==> src/rtl/encoder_pkg.sv <==
// -----------------------------------------------------------------------------
// encoder_pkg
//   Shared widths, index type and constants for the 8-to-3 priority encoder.
//   Optional feature macro used by the encoder files: ENC_ONEHOT_CHK_EN.
// -----------------------------------------------------------------------------
package encoder_pkg;

    localparam int ENC_IN_W  = 8;
    localparam int ENC_OUT_W = 3;

    typedef logic [ENC_OUT_W-1:0] enc_idx_t;

    // Index reported when no request line is high (indistinguishable from d0
    // without looking at valid).
    localparam enc_idx_t ENC_IDX_NONE = 3'b000;

endpackage : encoder_pkg

==> src/rtl/encoder_8_3_comb.sv <==
// -----------------------------------------------------------------------------
// encoder_8_3_comb
//   Purely combinational priority encoder: highest set bit of i_d wins.
//   Optional feature macro: ENC_ONEHOT_CHK_EN (adds o_multi).
// Ports
//   i_d     in  [7:0]  request vector, bit N = request line N
//   o_idx   out [2:0]  index of the highest set bit (ENC_IDX_NONE if none)
//   o_any   out 1      at least one bit of i_d is set
//   o_multi out 1      more than one bit set (only with ENC_ONEHOT_CHK_EN)
// -----------------------------------------------------------------------------
module encoder_8_3_comb
    import encoder_pkg::*;
(
    input  logic [ENC_IN_W-1:0] i_d,
    output enc_idx_t            o_idx,
    output logic                o_any
`ifdef ENC_ONEHOT_CHK_EN
    ,
    output logic                o_multi
`endif
);

    // Ascending scan: later (higher) set bits overwrite earlier ones, which
    // gives highest-index priority.
    always_comb begin
        o_idx = ENC_IDX_NONE;
        for (int i = 0; i < ENC_IN_W; i++) begin
            if (i_d[i]) begin
                o_idx = enc_idx_t'(i);
            end
        end
    end

    assign o_any = |i_d;

`ifdef ENC_ONEHOT_CHK_EN
    logic [ENC_IN_W-1:0] w_low_cleared;

    // Clearing the lowest set bit leaves something only if two or more bits
    // were set, i.e. popcount > 1.
    assign w_low_cleared = i_d & (i_d - {{(ENC_IN_W-1){1'b0}}, 1'b1});
    assign o_multi       = |w_low_cleared;
`endif

endmodule : encoder_8_3_comb

==> src/rtl/encoder_8_3.sv <==
// -----------------------------------------------------------------------------
// encoder_8_3
//   8-to-3 priority encoder with registered outputs (1-cycle latency).
//   Outputs update every cycle; there is no enable and no handshake.
//   Optional feature macro: ENC_ONEHOT_CHK_EN (adds err output).
// Ports
//   clk     in   1  rising-edge clock
//   rst_n   in   1  asynchronous active-low reset, clears all outputs
//   d0..d7  in   1  request lines, dN high selects index N (synchronous to clk)
//   a,b,c   out  1  registered index {a,b,c}, a = MSB
//   valid   out  1  registered "some request line was high"
//   err     out  1  registered "more than one line was high"
//                   (only with ENC_ONEHOT_CHK_EN)
// -----------------------------------------------------------------------------
module encoder_8_3
    import encoder_pkg::*;
(
    input  logic clk,
    input  logic rst_n,
    input  logic d0,
    input  logic d1,
    input  logic d2,
    input  logic d3,
    input  logic d4,
    input  logic d5,
    input  logic d6,
    input  logic d7,
    output logic a,
    output logic b,
    output logic c,
    output logic valid
`ifdef ENC_ONEHOT_CHK_EN
    ,
    output logic err
`endif
);

    logic [ENC_IN_W-1:0] w_d;
    enc_idx_t            w_idx;
    logic                w_any;

    enc_idx_t            r_idx;
    logic                r_valid;

    assign w_d = {d7, d6, d5, d4, d3, d2, d1, d0};

`ifdef ENC_ONEHOT_CHK_EN
    logic w_multi;
    logic r_err;

    encoder_8_3_comb u_comb (
        .i_d     (w_d),
        .o_idx   (w_idx),
        .o_any   (w_any),
        .o_multi (w_multi)
    );

    always_ff @(posedge clk or negedge rst_n) begin
        if (!rst_n) begin
            r_err <= 1'b0;
        end else begin
            r_err <= w_multi;
        end
    end

    assign err = r_err;
`else
    encoder_8_3_comb u_comb (
        .i_d   (w_d),
        .o_idx (w_idx),
        .o_any (w_any)
    );
`endif

    // No stale state: every edge with rst_n high reloads from the current
    // inputs, including the first edge after reset release.
    always_ff @(posedge clk or negedge rst_n) begin
        if (!rst_n) begin
            r_idx   <= ENC_IDX_NONE;
            r_valid <= 1'b0;
        end else begin
            r_idx   <= w_idx;
            r_valid <= w_any;
        end
    end

    assign a     = r_idx[2];
    assign b     = r_idx[1];
    assign c     = r_idx[0];
    assign valid = r_valid;

endmodule : encoder_8_3

==> config.mk <==
export PLATFORM = ihp-sg13g2
export DESIGN_NAME = encoder_8_3
export DESIGN_NICKNAME = d
export VERILOG_FILES = /design/src/rtl/encoder_pkg.sv /design/src/rtl/encoder_8_3_comb.sv /design/src/rtl/encoder_8_3.sv
export SDC_FILE = /design/constraint.sdc
export NUM_CORES = 1
export LEC_CHECK = 0
export ABC_AREA = 1
export ABC_CLOCK_PERIOD_IN_PS = 1100
export BUFFER_PORTS_ARGS = -buffer_cell sg13g2_buf_2
export CORE_AREA = 18 18 81 84
export CTS_BUF_LIST = sg13g2_buf_4 sg13g2_buf_8 sg13g2_buf_16
export DETAILED_ROUTE_END_ITERATION = 6
export DIE_AREA = 0 0 99 102
export GPL_TIMING_DRIVEN = 1
export PLACE_DENSITY = 0.3
export SYNTH_ARGS = -nofsm -noshare
export SYNTH_HDL_FRONTEND = slang
export SYNTH_SLANG_ARGS = --single-unit
==> constraint.sdc <==
create_clock -name clk -period 1.1 [get_ports clk]
set_clock_uncertainty 0.2 [all_clocks]
set_input_delay 0.055 -clock clk [delete_from_list [all_inputs] [get_ports clk]]
set_output_delay 0.055 -clock clk [all_outputs]
set_load 0.005 [all_outputs]
### Word level (Yosys, flattened, before mapping)

Cells that the tools add are included.

| word-level totals | value |
|---|---|
| output and inout bits | 4 |
| flip-flop bits (word level) | 4 |

| operators by class | value |
|---|---|
| reduce and logical (&&, ||, !) cells | 1 |
| multiplexer cells | 7 |

Operators with widths:

| operator | count |
|---|---|
| two-way mux 3 bit | 4 |
| OR reduction 8 bit | 1 |
| two-way mux 2 bit | 2 |
| two-way mux 1 bit | 1 |

### Logic depth before layout (Yosys ltp)

| logic depth | value |
|---|---|
| depth after elaboration | 7 |
| depth in mapped cells | 7 |
| depth with buffers taken out | 7 |

### Cells and area by module

Synthesis repeated with hierarchy kept, for this count alone.

| unflattened totals | value |
|---|---|
| cell total of the unflattened synthesis | 23 |
| area, all modules | 364.7 um^2 |

By module, submodules not included:

| module | area each (um^2) | cells each | times used |
|---|---|---|---|
| encoder_8_3 | 196.0 | 4 | 1 |
| encoder_8_3_comb | 168.7 | 19 | 1 |

### Worst setup path before layout

OpenSTA, ideal clock, no wires.

| path | value |
|---|---|
| path kind | input port to flip-flop |
| start | input port d2 |
| end | register r_idx[0] |
| stages on the path | 7 |
| required time | 0.785 ns |
| path slack | 0.510 ns |
| setup time | 0.115 ns |
| arrival time | 0.275 ns |
| path through | inv_2 -> nand2_2 -> nand2_2 -> nand2_2 -> nand2_2 -> nand2_2 -> nand2_2 |

| on the way | value |
|---|---|
| cells in the longest elaborated chain, start to end | 6 |

Ends and longest elaborated chain:

| item | RTL line | RTL |
|---|---|---|
| start, declared | encoder_8_3.sv:22 | `input logic d2,` |
| two-way mux 2 bit (2 in a row) | encoder_8_3_comb.sv:28 | `if (i_d[i]) begin` |
| two-way mux 3 bit (4 in a row) | encoder_8_3_comb.sv:28 |  |
| via u_comb.o_idx[0] | encoder_8_3_comb.sv:15 | `output enc_idx_t o_idx,` |
| end signal, assigned | encoder_8_3.sv:82 | `r_idx <= w_idx;` |
| end, declared | encoder_8_3.sv:42 | `enc_idx_t r_idx;` |

The timed path passes the listed nets, and every way through them passes these cells.

### Worst setup path in the final report

Same ends and word-level chain as after synthesis.

==> flow_summary.yaml <==
status:
  outcome: "complete, no violations"
place:
  gp_congestion: 0.470
  dp_hpwl_um: 732
  place.detailed.instances: 36
  io_buffers: 13
  placed_area_um2: 483
setup_path:
  cp_data_required_time_ns: 0.94
  crit_path_max_incr_delay_ns: 0.36
  worst_setup_path_end_kind: "register"
  cp_slowest_cell: "sg13g2_dlygate4sd3_1"
  critical_path.startpoint_type: "input port"
  setup.worst_path.class: "in2reg"
  worst_ep_arrival_time_ns: 0.75
  cell_breakdown_of_the_critical_path: "dlygate4sd3_1 -> buf_2 -> inv_2 -> nand2_2 -> nand2_2 -> nand2_2 -> nand2_2 -> nand2_2 -> nand2_2"
  worst_path_most_repeated_cell: "sg13g2_nand2_2"
  largest_fanout_on_the_critical_path: 3
sta:
  final_hold_violation_count: 0
  slew_headroom: 0.947
  period_minus_slack_ns: 0.913
  final.setup.tns_ns: 0
  fmax_ghz: 1.10
  period_share: 0.830
  grt_setup_unrepaired: "false"
  timing_worst_slew_pin_value_ns: 0.132
  max_fanout_violation_count: 0
  whs_ns: 0.241
  report.final.setup_viol: 0
  drv_slew: 0
synth:
  yosysWarnings: 1
  synth_seq_cells: 4
  cell_types_with_the_largest_area_share_after_synthesis: "sg13g2_dfrbpq_1 (54%), sg13g2_nand2_2 (21%), sg13g2_inv_1 (7.5%), sg13g2_nor2_2 (6.0%), sg13g2_nor4_1 (3.0%)"
  synthDominantCellAreaShare: 0.537
  synth.most_common_cell: "sg13g2_nand2_2"
  mappedNetlistNets: 33
  synth.lib_cells_used.distinct: 9
  synth-main-ff-cell: "sg13g2_dfrbpq_1"
  ys_seq_area_frac: 0.537
  yosysTopAreaCell: "sg13g2_dfrbpq_1"
  mappedNetlistArea_um2: 365
  synthesis.instances: 23
  average_size_of_a_mapped_cell_um2: 15.9
  netlist_top_cells_count: "sg13g2_nand2_2 (7), sg13g2_inv_1 (5), sg13g2_dfrbpq_1 (4), sg13g2_nor2_2 (2)"
final_layout:
  drive_above_1_share: 0.542
  net_total_in_the_final_layout: 60
  finalNonFillerCells: 48
  areaGrowthSynthToFinish_pct: 84.6
  nFillCells: 308
  stdcell_area_um2: 673
  regArea_um2: 196
  multiInputGateArea_um2: 134
  antenna-diode-count: 0
drt:
  post_drt_wl_per_cell_um: 18.1
  wl_metal3_um: 414
  via_per_inst: 3.96
  max_layer_used: "Metal3"
  wirelength_metal2_um: 456
  route.antenna.remaining_nets: 0
  drc_violation_count_after_routing: 0
  num_vias: 190
  routed_wl_um: 870
  detailroute.wirelength.metal4_um: 0
  detailedRoute.firstIterationViolations: 2
  detailed_routing_iteration_count_for_the_pre_antenna_repair_pass: 2
clocking:
  cts_sinks: 4
  cts-hold-fix-buffers: 9
  cts.reportedPaths.clkPinSlew_ns: 0.03
  cts_tree: "done"
  clock_root_buffer: "sg13g2_buf_4"
  cts_resized: 0
  cts.htree.levels: 1
  cts.repair_timing.setup_buffer_count: 0
  cts_buffers: 3
  cts_buffer_depth: 2
global_routing:
  pin_count_of_the_biggest_net_entering_global_routing: 5
  grt_util_all_layers: 0.0147
  grt_first_pass_wirelength_um: 1430
  sum_of_overflow_across_all_layers_after_global_routing: 0
  first_global_vias: 238
  grt_antenna_before_repair: 0
flow_run:
  maxCapViolCount: 0
die:
  rows: 17
  die_y_um: 102
  tap-cell-count: 0
  pin_count: 14
  die_outline_area_mm2: 0.0101
  die_w_um: 99
  core-area_mm2: 0.00401
  starting_density: 0.0910
power_and_ir_drop:
  cellLeakagePower_nw: 210
  power.total_mw: 0.377
  irDropWorstVdd_mv: 3.09
  powerDensity_mw_per_mm2: 560
hold_path:
  hold-path-cell-count: 1
  hold_class: "reg2out"
## flip-flops by register name, indices dropped and copies added (netlist names)
register,flops
r_idx,3
valid,1
## per-layer routing
layer | up-vias | global-route usage
Metal1 | 121 | -
Metal2 | 69 | 0.0386
Metal3 | 0 | 0.0219
Metal4 | 0 | 0
Metal5 | - | 0
## report_power, final
group	total [mW]	internal (mW)	switching, mW
Clock	0.135	0.0988	0.0364
Combinational	0.0529	0.0341	0.0188
Sequential	0.188	0.188	0.000635
## path summary, 6_finish.rpt
path	endpoint	startpoint	slack [ns]
hold / removal	a	r_idx[2]	0.24
setup / recovery	r_idx[0]	d2	0.19
max in group asynchronous	valid	rst_n	0.42
min in group asynchronous	r_idx[0]	rst_n	0.26
## logic make-up (layout without fill, tap and decap cells)
logic type | after synthesis | after routing | synth area share
and+or+nand+nor | 12 | 12 | 0.343
DFF | 4 | 4 | 0.537
AOI/OAI and AO/OA | 1 | 1 | 0.0249
buffers and inverters | 6 | 31 | 0.0945
## metrics by stage
| step | utilization | setup slack [ns] |
|---|---|---|
| 2_1_floorplan | - | 0.510 |
| 3_3_place_gp | 0.120 | 0.391 |
| 3_5_place_dp | 0.120 | 0.400 |
| 4_1_cts | 0.168 | 0.190 |
| 5_1_grt | 0.168 | 0.135 |
| 6_report | 0.168 | 0.187 |
## cell usage in the layout (no fill, tap or decap), types with 2 or more instances in the layout
| master | instances |
|---|---|
| sg13g2_nand2_2 | 7 |
| sg13g2_inv_1 | 5 |
| sg13g2_dfrbpq_1 | 4 |
| sg13g2_dlygate4sd3_1 | 9 |
| sg13g2_buf_4 | 3 |
| sg13g2_buf_2 | 13 |
| sg13g2_nor2_2 | 2 |
## area by class of cell
| class | count | area share |
|---|---|---|
| inverters | 6 | 0.0512 |
| flip-flops and latches | 4 | 0.291 |
| repair buffers | 22 | 0.394 |
| clock buffers | 3 | 0.0647 |
| multi-input cells | 13 | 0.199 |
## critical path, delay by kind of cell
| family | cells | cell delay [ns] |
|---|---|---|
| buffers and inverters | 3 | 0.48 |
| and+or+nand+nor | 6 | 0.21 |
Note: power is estimated with default switching activity, not from simulation.
